### src/rtl/note_arbiter.sv
// Shares one buzzer between a live and an auto note source: grants one note at a
// time, plays it for a length-derived number of beat ticks, then inserts a silent gap.
module note_arbiter #(
    parameter int OCTAVE_BITS = 3,
    parameter int NOTE_BITS   = 3,
    parameter int LENGTH_BITS = 3,
    parameter int TICK_DIV    = 50000,
    parameter int GAP_TICKS   = 1
) (
    input  logic                   clk,
    input  logic                   rst,
    input  logic                   preempt_en,
    input  logic                   live_valid,
    output logic                   live_ready,
    input  logic [OCTAVE_BITS-1:0] live_octave,
    input  logic [NOTE_BITS-1:0]   live_note,
    input  logic [LENGTH_BITS-1:0] live_length,
    input  logic                   auto_valid,
    output logic                   auto_ready,
    input  logic [OCTAVE_BITS-1:0] auto_octave,
    input  logic [NOTE_BITS-1:0]   auto_note,
    input  logic [LENGTH_BITS-1:0] auto_length,
    output logic                   out_active,
    output logic [OCTAVE_BITS-1:0] out_octave,
    output logic [NOTE_BITS-1:0]   out_note,
    output logic                   out_src,
    output logic                   busy,
    output logic                   note_done,
    output logic                   note_abort,
    output logic [1:0]             dbg_state
);

    // Handshake: a note transfers on a clock edge where valid && ready; ready is
    // only ever high in IDLE, and fields must be held stable while valid && !ready.

    typedef enum logic [1:0] {
        IDLE = 2'd0,
        PLAY = 2'd1,
        GAP  = 2'd2
    } state_t;

    localparam int TW = (TICK_DIV > 1) ? $clog2(TICK_DIV) : 1;
    localparam logic [TW-1:0]        TICK_LAST = TW'(TICK_DIV - 1);
    localparam logic [15:0]          GAP_LOAD  = 16'(GAP_TICKS);
    localparam logic [NOTE_BITS-1:0] REST      = NOTE_BITS'(7);

    state_t          state;
    logic [TW-1:0]   tick_cnt;
    logic [7:0]      remaining;
    logic [15:0]     gap_left;
    logic            tick_wrap;
    logic            preempt;

    // Length codes 0..6 double the tick count; the top code saturates at 128.
    function automatic logic [7:0] duration(input logic [LENGTH_BITS-1:0] len);
        if (32'(len) >= 7) return 8'd128;
        else return 8'd1 << len;
    endfunction

    assign tick_wrap  = (tick_cnt == TICK_LAST);
    assign live_ready = ~rst & (state == IDLE) & live_valid;
    assign auto_ready = ~rst & (state == IDLE) & auto_valid & ~live_valid;
    assign preempt    = ~rst & (state == PLAY) & out_src & preempt_en & live_valid;
    assign note_abort = preempt;
    assign note_done  = ~rst & (state == PLAY) & ~preempt & tick_wrap & (remaining == 8'd1);
    assign busy       = (state != IDLE);
    assign dbg_state  = state;

    always_ff @(posedge clk) begin
        if (rst) begin
            state      <= IDLE;
            tick_cnt   <= '0;
            remaining  <= '0;
            gap_left   <= '0;
            out_active <= 1'b0;
            out_octave <= '0;
            out_note   <= '0;
            out_src    <= 1'b0;
        end else begin
            case (state)
                IDLE: begin
                    if (live_valid) begin
                        out_octave <= live_octave;
                        out_note   <= live_note;
                        out_src    <= 1'b0;
                        out_active <= (live_note != REST);
                        remaining  <= duration(live_length);
                        tick_cnt   <= '0;
                        state      <= PLAY;
                    end else if (auto_valid) begin
                        out_octave <= auto_octave;
                        out_note   <= auto_note;
                        out_src    <= 1'b1;
                        out_active <= (auto_note != REST);
                        remaining  <= duration(auto_length);
                        tick_cnt   <= '0;
                        state      <= PLAY;
                    end
                end
                PLAY: begin
                    if (preempt) begin
                        out_active <= 1'b0;
                        tick_cnt   <= '0;
                        state      <= IDLE;
                    end else if (tick_wrap) begin
                        tick_cnt  <= '0;
                        remaining <= remaining - 8'd1;
                        if (remaining == 8'd1) begin
                            out_active <= 1'b0;
                            if (GAP_TICKS > 0) begin
                                gap_left <= GAP_LOAD;
                                state    <= GAP;
                            end else begin
                                state <= IDLE;
                            end
                        end
                    end else begin
                        tick_cnt <= tick_cnt + TW'(1);
                    end
                end
                GAP: begin
                    if (tick_wrap) begin
                        tick_cnt <= '0;
                        gap_left <= gap_left - 16'd1;
                        if (gap_left == 16'd1) state <= IDLE;
                    end else begin
                        tick_cnt <= tick_cnt + TW'(1);
                    end
                end
                default: state <= IDLE;
            endcase
        end
    end

endmodule

### config.mk
export PLATFORM = ihp-sg13g2
export DESIGN_NAME = note_arbiter
export DESIGN_NICKNAME = d
export VERILOG_FILES = /design/src/rtl/note_arbiter.sv
export SDC_FILE = /design/constraint.sdc
export NUM_CORES = 1
export LEC_CHECK = 0
export ABC_AREA = 1
export BUFFER_PORTS_ARGS = -buffer_cell sg13g2_buf_2
export CAP_MARGIN = 25
export CORE_MARGIN = 24
export CORE_UTILIZATION = 55
export DETAILED_ROUTE_END_ITERATION = 6
export GPL_TIMING_DRIVEN = 0
export PLACE_DENSITY_LB_ADDON = 0.08
export SKIP_CTS_REPAIR_TIMING = 1
export SYNTH_ARGS = -nofsm -noshare
export SYNTH_HDL_FRONTEND = slang
export SYNTH_SLANG_ARGS = --single-unit
### constraint.sdc
create_clock -name clk -period 1.43 [get_ports clk]
set_input_delay 0.2145 -clock clk [delete_from_list [all_inputs] [get_ports clk]]
set_output_delay 0.2145 -clock clk [all_outputs]
set_load 0.02 [all_outputs]
* Word level (Yosys, flattened, before mapping)
Index checks and enable logic that the tools add are counted.
Word-level totals: output and inout bits 15, bits in registers 50
Operators by class: eq/ne operators 15, reduce and logical (&&, ||, !) cells 12, bitwise gates (word level) 14, add/sub/neg operators 3, shift operators 2, magnitude comparators 2, muxes and demuxes 37
Operator list (count):
- $mux W16 | 8
- $mux W8 | 6
- $pmux W16 S3 | 1
- $pmux W16 S2 | 1
- $add A16 B1 Y16 const B | 1
- $eq A16 B1 Y1 const B | 1
- $eq A16 B16 Y1 const B | 1
- $pmux W8 S2 | 1
- $shl A1 B3 Y8 const A | 2
- $sub A16 B1 Y16 const B | 1
- $mux W2 | 7
- $mux W3 | 4
- $ne A3 B3 Y1 const B | 4
- $and A1 B1 Y1 | 11
- $reduce_and A5 Y1 | 2
- $eq A8 B1 Y1 const B | 1
- $ne A2 B2 Y1 const B | 4
- $reduce_and A4 Y1 | 2
- $reduce_bool A2 Y1 | 4
- $sub A8 B1 Y8 const B | 1
- $mux W1 | 7
- $ge A3 B3 Y1 const B | 2
- $pmux W2 S3 | 1
- $reduce_and A2 Y1 | 2
- 8 further kinds | 10

* Depth between registers and ports, before layout
Gate-level depths: netlist of run 1.
word-level depth 9, mapped depth 11, depth with buffers taken out 11

* Least setup slack after synthesis of run 1
No wires, ideal clock.
path kind register to output, from register state[0], in the netlist dbg_state[0], to output port note_done, setup slack 0.165 ns, stages on the path, launching flop included 6, buffers on the path 1, arrival 1.050 ns, cell sequence dfrbpq_1 > inv_2 > nor2_2 > inv_2 > buf_1 > nor4_1
On the way: cells in the longest elaborated chain, start to end 9
Ends and longest elaborated chain:
- start: declaration | line 47 | state_t state;
- start signal: assignment | line 71 | state <= IDLE;
- start signal: assignment | line 89 | state <= PLAY;
- start signal: assignment | line 97 | state <= PLAY;
- $eq A2 B1 Y1 * | line 63, 65
- $and A1 B1 Y1 * | line 63, 65
- $and A1 B1 Y1 (3 in series) | line 63 | assign preempt = ~rst & (state == PLAY) & out_src & preempt_en & live_valid;
- $not A1 Y1 | line 65 | assign note_done = ~rst & (state == PLAY) & ~preempt & tick_wrap & (remaining == 8'd1);
- $and A1 B1 Y1 * (3 in series) | line 65
- end: declaration | line 28 | output logic note_done,
Every way passes the cells marked *; elsewhere a longest branch is shown, timed or not.

* Worst setup path after layout of run 1
from register tick_cnt[13], to output port note_done
On the way: cells in the longest elaborated chain, start to end 3
Ends and longest elaborated chain:
- start: declaration | line 48 | logic [TW-1:0] tick_cnt;
- start signal: assignment | line 118 | tick_cnt <= tick_cnt + TW'(1);
- start signal: assignment | line 127 | tick_cnt <= tick_cnt + TW'(1);
- $eq A16 B16 Y1 | line 60 | assign tick_wrap = (tick_cnt == TICK_LAST);
- $and A1 B1 Y1 (2 in series) | line 65
Every way passes these cells.

==> impl_metrics.csv, run 1 <==
group,metric,value,unit
synthesis,synthSimpleGateAreaFrac,33.1,%
synthesis,synthMuxAreaShare,0.948,%
sta,rsz0062_at_grt,"yes",
synthesis,ys.warnings.count,1,
floorplan,core-area,10000,sq um
floorplan,dieArea,22500,sq um
placement,dp_hpwl,8.88,mm
critical_path,worst-path-max-fanout,3,
route,drc,0,
synthesis,ys_seq_elements,50,
sta,fin_hold_ws,136,ps
clock_tree,cts_tree,"done",
clock_tree,cts_buffer_depth,2,
critical_path,crit_arrival,1270,ps
critical_path,critPathKind,"flip-flop to output port",
pwr,ir_drop,6.03,mV
clock_tree,insertion_delay,240,ps
critical_path,r2r-start,"tick_cnt[13]",
clock_tree,htreeDepth,3,
sta,skew,5.58,ps
sta,period_share,104,%
grt,grt-ovfl-total,0,
critical_path,startpoint,"tick_cnt[13]",
cells_and_area,drive_gt1_share,24.6,%
cells_and_area,antenna_cells,0,
grt,antenna_found_initial,0,
grt,track_usage,6.86,%
cells_and_area,area_growth,24.7,%
route,drt_wl_total,11.5,mm
sta,timing.fmax,0.674,GHz
floorplan,io_pins,38,
grt,grt_pass1_wl,17.8,mm
floorplan,die_h,150,um
floorplan,start_util,57.4,%
run_status,violations,"setup timing",
critical_path,ff2ff_path_depth,12,
run_status,status,"finished, violations left",
critical_path,cp-end-kind,"output port",
clock_tree,cts_made_buffers,9,
cells_and_area,seqCellArea,2460,sq um
synthesis,netlist_instances,428,
cells_and_area,final_nets,581,
cells_and_area,multi_input_area,2960,sq um
route,drtIter0Drc,310,
route,dr.pass1.iters,4,
floorplan,n_tap_cell,0,
sta,tightest_slew,328,ps
clock_tree,clock-sinks,50,
min_path,min_from,"rst",
sta,hold_viol,0,
sta,setup_viol_count_final,11,
synthesis,synth_comb_area_leader,"simple AND/OR/NAND/NOR gates",
min_path,worst_hold_path.num_cells,2,
route,postRouteAntennaNets,0,
sta,layout_setup_ws,-54.4,ps
synthesis,netlist_area,5740,sq um
floorplan,rows,26,
critical_path,cp-start-kind,"flip-flop",
synthesis,synth_xor_area_share,1.01,%
synthesis,yosysSeqAreaShare,42.7,%
min_path,min_path_type,"input pin to flip-flop",
placement,post-place-ws,-285,ps
critical_path,r2r_slack,-20,ps
clock_tree,cts_root_buffer,"buf_4",
pwr,p_per_area,427,nW/um^2
synthesis,synth.avg_cell_area,13.4,sq um
route,vias,3160,
sta,relSlewSlack,86.9,%
grt,grt_pass1_vias,3031,
sta,drv_fanout,0,
sta,min_period,1480,ps
clock_tree,clkTransAtPathRegs,50,ps
route,wl_per_cell,20.5,um
synthesis,yosys.cell_types.count,31,
job,drv_cap,0,
sta,maxSlewViolCount,0,
route,viasPerCell,5.62,
floorplan,fp.dieW,150,um
placement,gp_congestion,0.533,
critical_path,required,1220,ps
cells_and_area,n_fill_cell,501,
pwr,leakagePower,214,nW
placement,port-buffer-count,35,
synthesis,synth_compound_area_share,15.1,%
grt,grt_start_max_net_pins,9,
==> per-layer routing <==
metal	vias to the layer above	global-route usage (%)	wire (um)	part of all wire, %
Metal1	1676	-	-	-
Metal3	104	10.7	5030	44
Metal4	0	0.248	563	4.9
Metal5	-	0	0	0
Metal2	1380	17.3	5910	51
==> per-stage QoR <==
stage / total power, mW / std cells / instance area, sq um / setup TNS, ps / util, %
3_3_place_gp: 2.41 / 512 / 6410 / -637 / 64.1
6_report: 3.06 / 562 / 7160 / -127 / 71.6
4_1_cts: 2.99 / 540 / 6670 / -4740 / 66.7
2_1_floorplan: 2.29 / 477 / 6100 / 0 / -
5_1_grt: 3.19 / 562 / 7160 / -1870 / 71.6
3_5_place_dp: 2.43 / 525 / 6510 / -5240 / 65.1
==> cells in the mapped netlist <==
cell	count	area (sq um)
nand2b_1	4	36.3
nand3_1	36	327
nand2_2	18	196
nor2_2	8	87.1
inv_4	1	10.9
a221oi_1	3	43.5
nor3_1	23	209
mux2_1	3	54.4
xnor2_1	3	43.5
nand3b_1	1	12.7
nor3_2	2	32.7
nor2b_1	6	54.4
a21oi_2	13	189
and2_1	4	36.3
buf_1	6	43.5
o21ai_1	25	227
buf_8	1	23.6
inv_2	6	43.5
nand4_1	8	87.1
dfrbpq_1	50	2450
a22oi_1	2	21.7
a21o_1	2	25.4
nor2_1	45	327
and3_1	2	25.4
tiehi	1	7.26
buf_2	2	18.1
inv_1	48	261
xor2_1	1	14.5
a21oi_1	40	363
nand2_1	62	450
nor4_1	2	21.8
==> registers in the layout (all words and copies together) (netlist names) <==
name / flops
out_active: 1
dbg_state: 2
out_note: 3
out_octave: 3
out_src: 1
gap_left: 16
tick_cnt: 16
remaining: 8
==> cell type report <==
type / count / area share, %
Clock buffer: 9 / 1.83
Clock inverter: 6 / 0.456
Sequential cell: 50 / 34.4
Buffer: 9 / 1.39
Tie cell: 50 / 5.07
Multi-Input combinational cell: 313 / 41.4
Timing Repair Buffer: 70 / 10.7
Inverter: 55 / 4.71
==> critical path: stages, from the launching register on <==
cell,delay (ps)
dfrbpq_2,210
inv_4,30
nand4_1,160
nor3_2,140
nand2_2,110
inv_4,40
nand2_2,60
nor4_2,150
buf_2,140
==> kinds of logic (layout without fill, tap and decap cells) <==
kind of cell,Yosys count,after routing
buffers and inverters,64,149
and+or+nand+nor,221,221
other,1,50
xor gates and xnor gates,4,4
AOI/OAI and AO/OA,85,85
muxes,3,3
DFF,50,50
==> cell usage in the layout, fill, tap and decap left out, types with 7 or more instances in the layout <==
cell and instances:
nor2_2 10, nand2_2 29, tiehi 50, inv_1 48, dfrbpq_1 43, buf_4 13, nand2_1 51, a21oi_2 16
nor2_1 43, o21ai_1 25, dfrbpq_2 7, nand3_1 36, nand4_1 8, a21oi_1 37, nor3_1 22, inv_2 9
buf_1 29, buf_2 38
==> power by group <==
group / switching, mW / internal, mW / total, mW
clock: 0.326 / 0.245 / 0.571
sequential: 0.0368 / 1.97 / 2.01
combinational: 0.288 / 0.193 / 0.481
==> worst paths after layout <==
path | to
worst max-delay path | note_done
worst min-delay path | remaining[7]
worst min register to register | out_note[1]
worst max register to register | gap_left[12]
No activity file was read; power rests on OpenSTA's default activity.
==> run 2: changes to the inputs <==
Settings changed: CELL_PAD_IN_SITES_DETAIL_PLACEMENT set to 0, CELL_PAD_IN_SITES_GLOBAL_PLACEMENT set to 1, CORE_UTILIZATION 55 to 46.
==> run 2 against run 1 <==
Net effect:
- the flow still finishes with violations (setup timing)
- sequential share of layout area about the same
- total power increased by 0.25%
- clock skew is essentially flat
- clock-buffer cell count did not move
- flip-flop and latch count did not move
- global-route usage fell by 0.71 points
- worst setup slack better by 54 ps
- clock power increased by 1%
- utilization down 11 points
- hold slack worse by 4.8 ps
- via count decreased by 0.66%
==> impl_metrics.csv, run 2 (same netlist as run 1, synthesis figures left out) <==
group,metric,value,unit
run_status,status,"finished, violations left",
run_status,violations,"setup timing",
sta,min_period,1430,ps
sta,hold_viol,0,
pwr,p_per_area,427,nW/um^2
floorplan,fp.dieW,160,um
cells_and_area,drive_gt1_share,23.4,%
grt,grt_pass1_vias,3068,
floorplan,n_tap_cell,0,
sta,layout_setup_ws,-0.363,ps
grt,antenna_found_initial,0,
critical_path,required,1220,ps
pwr,ir_drop,9.55,mV
critical_path,slowest_delay,200,ps
critical_path,crit_arrival,1220,ps
route,postRouteAntennaNets,0,
grt,grt_pass1_wl,18.4,mm
critical_path,cp-start-kind,"flip-flop",
floorplan,rows,28,
cells_and_area,antenna_cells,0,
floorplan,core-area,11800,sq um
route,viasPerCell,5.52,
clock_tree,cts_buffer_depth,2,
clock_tree,insertion_delay,240,ps
critical_path,r2r_slack,10,ps
placement,dp_hpwl,9.10,mm
sta,skew,5.91,ps
grt,track_usage,6.15,%
clock_tree,clkTransAtPathRegs,50,ps
sta,period_share,100,%
critical_path,crit_chain,"inv_2, nor2_2, buf_8, inv_2, buf_1, buf_4, nor4_2, buf_2",
placement,place_area,6510,sq um
clock_tree,clock-sinks,50,
route,vias,3139,
pwr,leakagePower,314,nW
floorplan,dieArea,25500,sq um
placement,gp_congestion,0.462,
critical_path,critPathKind,"flip-flop to output port",
clock_tree,htreeDepth,3,
floorplan,start_util,48.7,%
floorplan,io_pins,38,
grt,grt_start_max_net_pins,9,
floorplan,die_h,160,um
sta,maxSlewViolCount,0,
critical_path,crit_path_frequent_cell,"inv_2",
clock_tree,cts_tree,"done",
sta,tightest_slew,339,ps
cells_and_area,reg_top3,"gap_left x16, tick_cnt x16, remaining x8",
route,drc,0,
sta,setup_viol_count_final,1,
clock_tree,cts_root_buffer,"buf_4",
sta,timing.fmax,0.699,GHz
cells_and_area,final_area,7180,sq um
route,wl_per_cell,20.8,um
sta,relSlewSlack,86.5,%
sta,rsz0062_at_grt,"yes",
critical_path,worst-path-max-fanout,8,
cells_and_area,final_cell_mix,"57 x nand2_1, 50 x tiehi, 49 x inv_1, 41 x nor2_1",
grt,grt-ovfl-total,0,
critical_path,slowest_stage,"dfrbpq_2",
clock_tree,cts_made_buffers,9,
cells_and_area,final_nets,588,
cells_and_area,n_fill_cell,684,
cells_and_area,area_growth,25.0,%
route,drtIter0Drc,155,
critical_path,cp-end-kind,"output port",
placement,port-buffer-count,35,
route,drt_wl_total,11.8,mm
min_path,min_path_type,"input pin to flip-flop",
cells_and_area,layout_commonest_cell,"nand2_1",
sta,drv_fanout,0,
sta,fin_tns_setup,-0.363,ps
route,dr.pass1.iters,4,
job,drv_cap,0,
run 2: final cells by class:
type	instances	area [sq um]	area share [%]
multi-input combinational	313	2940	41.0
clock inverter	6	32.7	0.455
sequential	50	2470	34.4
clock buffer	9	131	1.82
buffer	9	99.8	1.39
timing repair buffer	77	806	11.2
tie	50	363	5.06
inverter	55	336	4.68
run 2: routing by layer:
layer / global-route usage [%] / vias to the layer above / wire (um)
Metal4: 0.157 / 3 / 236
Metal1: - / 1690 / -
Metal5: 0 / - / 8
Metal2: 15.7 / 1392 / 6730
Metal3: 9.44 / 54 / 4830
run 2: critical path, delay by kind of cell (launching register included):
family / cells / cell delay [ps]
buffers and inverters: 6 / 560
flip-flops: 1 / 200
AND/OR/NAND/NOR: 2 / 220
run 2: final timing paths:
| check | startpoint | end | cells past startpoint |
|---|---|---|---|
| setup / recovery | dbg_state[0] | note_done | 8 |
| hold / removal | rst | remaining[7] | 2 |
| setup reg to reg | remaining[5] | gap_left[7] | 11 |
| hold reg to reg | out_note[2] | out_note[2] | 2 |
run 2: stage by stage:
| step | std cells | hold slack (ps) | utilization (%) | setup WS (ps) | total power, mW |
|---|---|---|---|---|---|
| 4_1_cts | 540 | 124 | 56.6 | -330 | 3.00 |
| 2_1_floorplan | 477 | 275 | - | 165 | 2.29 |
| 6_report | 569 | 132 | 60.9 | -0.363 | 3.07 |
| 3_3_place_gp | 512 | 278 | 54.4 | -105 | 2.42 |
| 3_5_place_dp | 525 | 284 | 55.2 | -309 | 2.43 |
| 5_1_grt | 569 | 119 | 60.9 | -119 | 3.19 |
run 2: where the power goes:
| part | total, mW | internal, mW | switching (mW) |
|---|---|---|---|
| Combinational | 0.484 | 0.192 | 0.293 |
| Sequential | 2.00 | 1.97 | 0.0333 |
| Clock | 0.577 | 0.245 | 0.331 |
==> run 3: changes to the inputs <==
Settings changed: ABC_AREA 1 to 0, CAP_MARGIN 25 to 40, CORE_UTILIZATION 46 to 39.
==> run 3 against run 2 <==
Net effect:
- the flow still finishes with violations (setup timing)
- via count grew 1.8%
- maximum frequency shrank 1.1%
- clock skew grew 1.5 ps
- area after synthesis grew 0.95%
- sequential power is essentially flat
- cell count shrank 4.2%
- synthesized cell count shrank 8.4%
- design area grew 2.7%
- non-clock buffer count grew 22
- sequential share of layout area shrank 0.84 points
- critical endpoint is now gap_left[15]
- largest cell class unchanged
==> impl_metrics.csv, run 3 <==
group,metric,value,unit
floorplan,n_tap_cell,0,
critical_path,crit_arrival,1570,ps
critical_path,cp-start-kind,"flip-flop",
critical_path,cp-end-kind,"flip-flop",
grt,antenna_found_initial,0,
cells_and_area,area_growth,27.1,%
synthesis,ys.warnings.count,1,
route,viasPerCell,5.86,
pwr,ir_drop,4.33,mV
synthesis,yosys.cell_types.count,33,
sta,setup_viol_count_final,5,
pwr,p_per_area,433,nW/um^2
sta,relSlewSlack,88.7,%
sta,drv_fanout,0,
synthesis,synth.area.top_cells,"dfrbpq_1 42%, nor3_1 6.7%, nor2_1 5.4%",
run_status,status,"finished, violations left",
sta,hold_viol,0,
clock_tree,cts_root_buffer,"buf_4",
clock_tree,cts_buffer_depth,2,
placement,dp_hpwl,10.2,mm
floorplan,dieArea,28900,sq um
cells_and_area,final_nets,564,
synthesis,yosysSeqAreaShare,42.3,%
pwr,power,3.19,mW
sta,period_share,101,%
grt,grt_pass1_wl,20.9,mm
synthesis,yosysMostFrequentCell,"dfrbpq_1",
run_status,violations,"setup timing",
cells_and_area,post-route-util,51.8,%
sta,layout_setup_ws,-15.7,ps
sta,fin_tns_setup,-30.8,ps
route,drt_wl_total,13.1,mm
sta,timing.fmax,0.692,GHz
cells_and_area,n_fill_cell,858,
synthesis,synth_common_cells,"50 x dfrbpq_1, 43 x nor2_1, 43 x nor3_1, 26 x a21oi_1, 26 x o21ai_1",
clock_tree,htreeDepth,3,
clock_tree,cts_made_buffers,9,
placement,place_area,6630,sq um
cells_and_area,final_area,7370,sq um
route,wl_per_cell,24.1,um
placement,port-buffer-count,37,
floorplan,start_util,40.7,%
cells_and_area,stdcell_count,545,
grt,metal3_usage,10.0,%
floorplan,die_h,170,um
cells_and_area,reg_top3,"gap_left x16, tick_cnt x16, remaining x8",
sta,fin_hold_ws,203,ps
grt,top_usage_layer,"Metal2",
critical_path,required,1550,ps
clock_tree,insertion_delay,240,ps
floorplan,rows,31,
sta,tightest_slew,283,ps
floorplan,io_pins,38,
sta,min_period,1450,ps
synthesis,netlist_area,5800,sq um
synthesis,ys.flop_type,"dfrbpq_1",
grt,use_metal4,0.141,%
placement,gp_congestion,0.469,
clock_tree,cts_tree,"done",
synthesis,ys_seq_elements,50,
sta,rsz0062_at_grt,"yes",
job,drv_cap,0,
synthesis,netlist.top_cell.by_area,"dfrbpq_1",
clock_tree,clkTransAtPathRegs,50,ps
pwr,leakagePower,454,nW
route,postRouteAntennaNets,0,
route,drc,0,
clock_tree,clock-sinks,50,
synthesis,synth.avg_cell_area,14.8,sq um
synthesis,synth_top_area_share,42.3,%
cells_and_area,layout_commonest_cell,"buf_2",
placement,post-place-ws,-448,ps
grt,track_usage,6.24,%
route,vias,3194,
grt,grt_pass1_vias,3254,
floorplan,fp.dieW,170,um
placement,dp.cells,498,
cells_and_area,final_cell_mix,"54 x buf_2, 50 x tiehi, 42 x buf_1, 42 x nor2_1, 38 x dfrbpq_1",
critical_path,worst-path-max-fanout,8,
min_path,min_path_type,"input pin to flip-flop",
grt,grt-ovfl-total,0,
cells_and_area,antenna_cells,0,
grt,metal2_usage,15.4,%
grt,grt_start_max_net_pins,9,
route,drtIter0Drc,156,
cells_and_area,drive_gt1_share,21.8,%
sta,skew,7.43,ps
synthesis,netlist_instances,392,
sta,maxSlewViolCount,0,
floorplan,core-area,14200,sq um
critical_path,critPathKind,"flip-flop to flip-flop",
route,dr.pass1.iters,4,
[run 3: cell types whose count changed in the layout (fill, tap and decap cells not counted), sizes merged, moves of 6 or more]
| cell | before | now |
|---|---|---|
| buf | 95 | 117 |
| mux2 | 3 | 12 |
| nor2b | 6 | 16 |
| nor3 | 25 | 43 |
| and2 | 4 | 10 |
| nor4 | 2 | 16 |
| or2 | 0 | 10 |
| xnor2 | 3 | 10 |
| or4 | 0 | 7 |
| inv | 61 | 24 |
| nand3 | 36 | 19 |
| nor2 | 53 | 44 |
| a21oi | 53 | 26 |
| nand2 | 80 | 16 |
[run 3: worst paths after layout]
path	startpoint	end	slack, ps	cells past startpoint
worst max-delay path	tick_cnt[13]	gap_left[15]	-20	9
worst max register to register	tick_cnt[13]	gap_left[15]	-20	9
worst min-delay path	auto_valid	out_src	200	3
worst min register to register	tick_cnt[9]	tick_cnt[9]	310	2
[run 3: cell type report]
type,count,area (sq um),share of cell area (%)
Sequential cell,50,2470,33.5
Clock inverter,6,32.7,0.443
Multi-Input combinational cell,304,3260,44.2
Timing Repair Buffer,93,894,12.1
Buffer,15,120,1.63
Clock buffer,9,131,1.77
Inverter,18,98.0,1.33
Tie cell,50,363,4.93
[run 3: kinds of logic after synthesis]
logic type,share of synthesized area (%)
buffers and inverters,4.32
AOI/OAI and AO/OA,11.1
muxes,3.76
and+or+nand+nor,35.2
DFF,42.3
other,0.125
xor gates and xnor gates,3.26
[run 3: per-layer routing]
layer | share of wire (%) | vias to the layer above | wire, um
Metal3 | 44 | 51 | 5730
Metal5 | 0 | - | 0
Metal4 | 1.6 | 0 | 213
Metal2 | 55 | 1451 | 7170
Metal1 | - | 1692 | -
[run 3: critical path, cell delays in order (launching register included)]
cell      delay [ps]
dfrbpq_2         200
nor4_2           180
nand4_1          150
buf_2            120
buf_1             80
nor4_2           210
buf_2            150
buf_8             90
nor3_1            40
mux2_1           120
[run 3: power breakdown]
part	switching, mW	internal [mW]
clock	0.343	0.245
sequential	0.0401	1.98
combinational	0.342	0.238
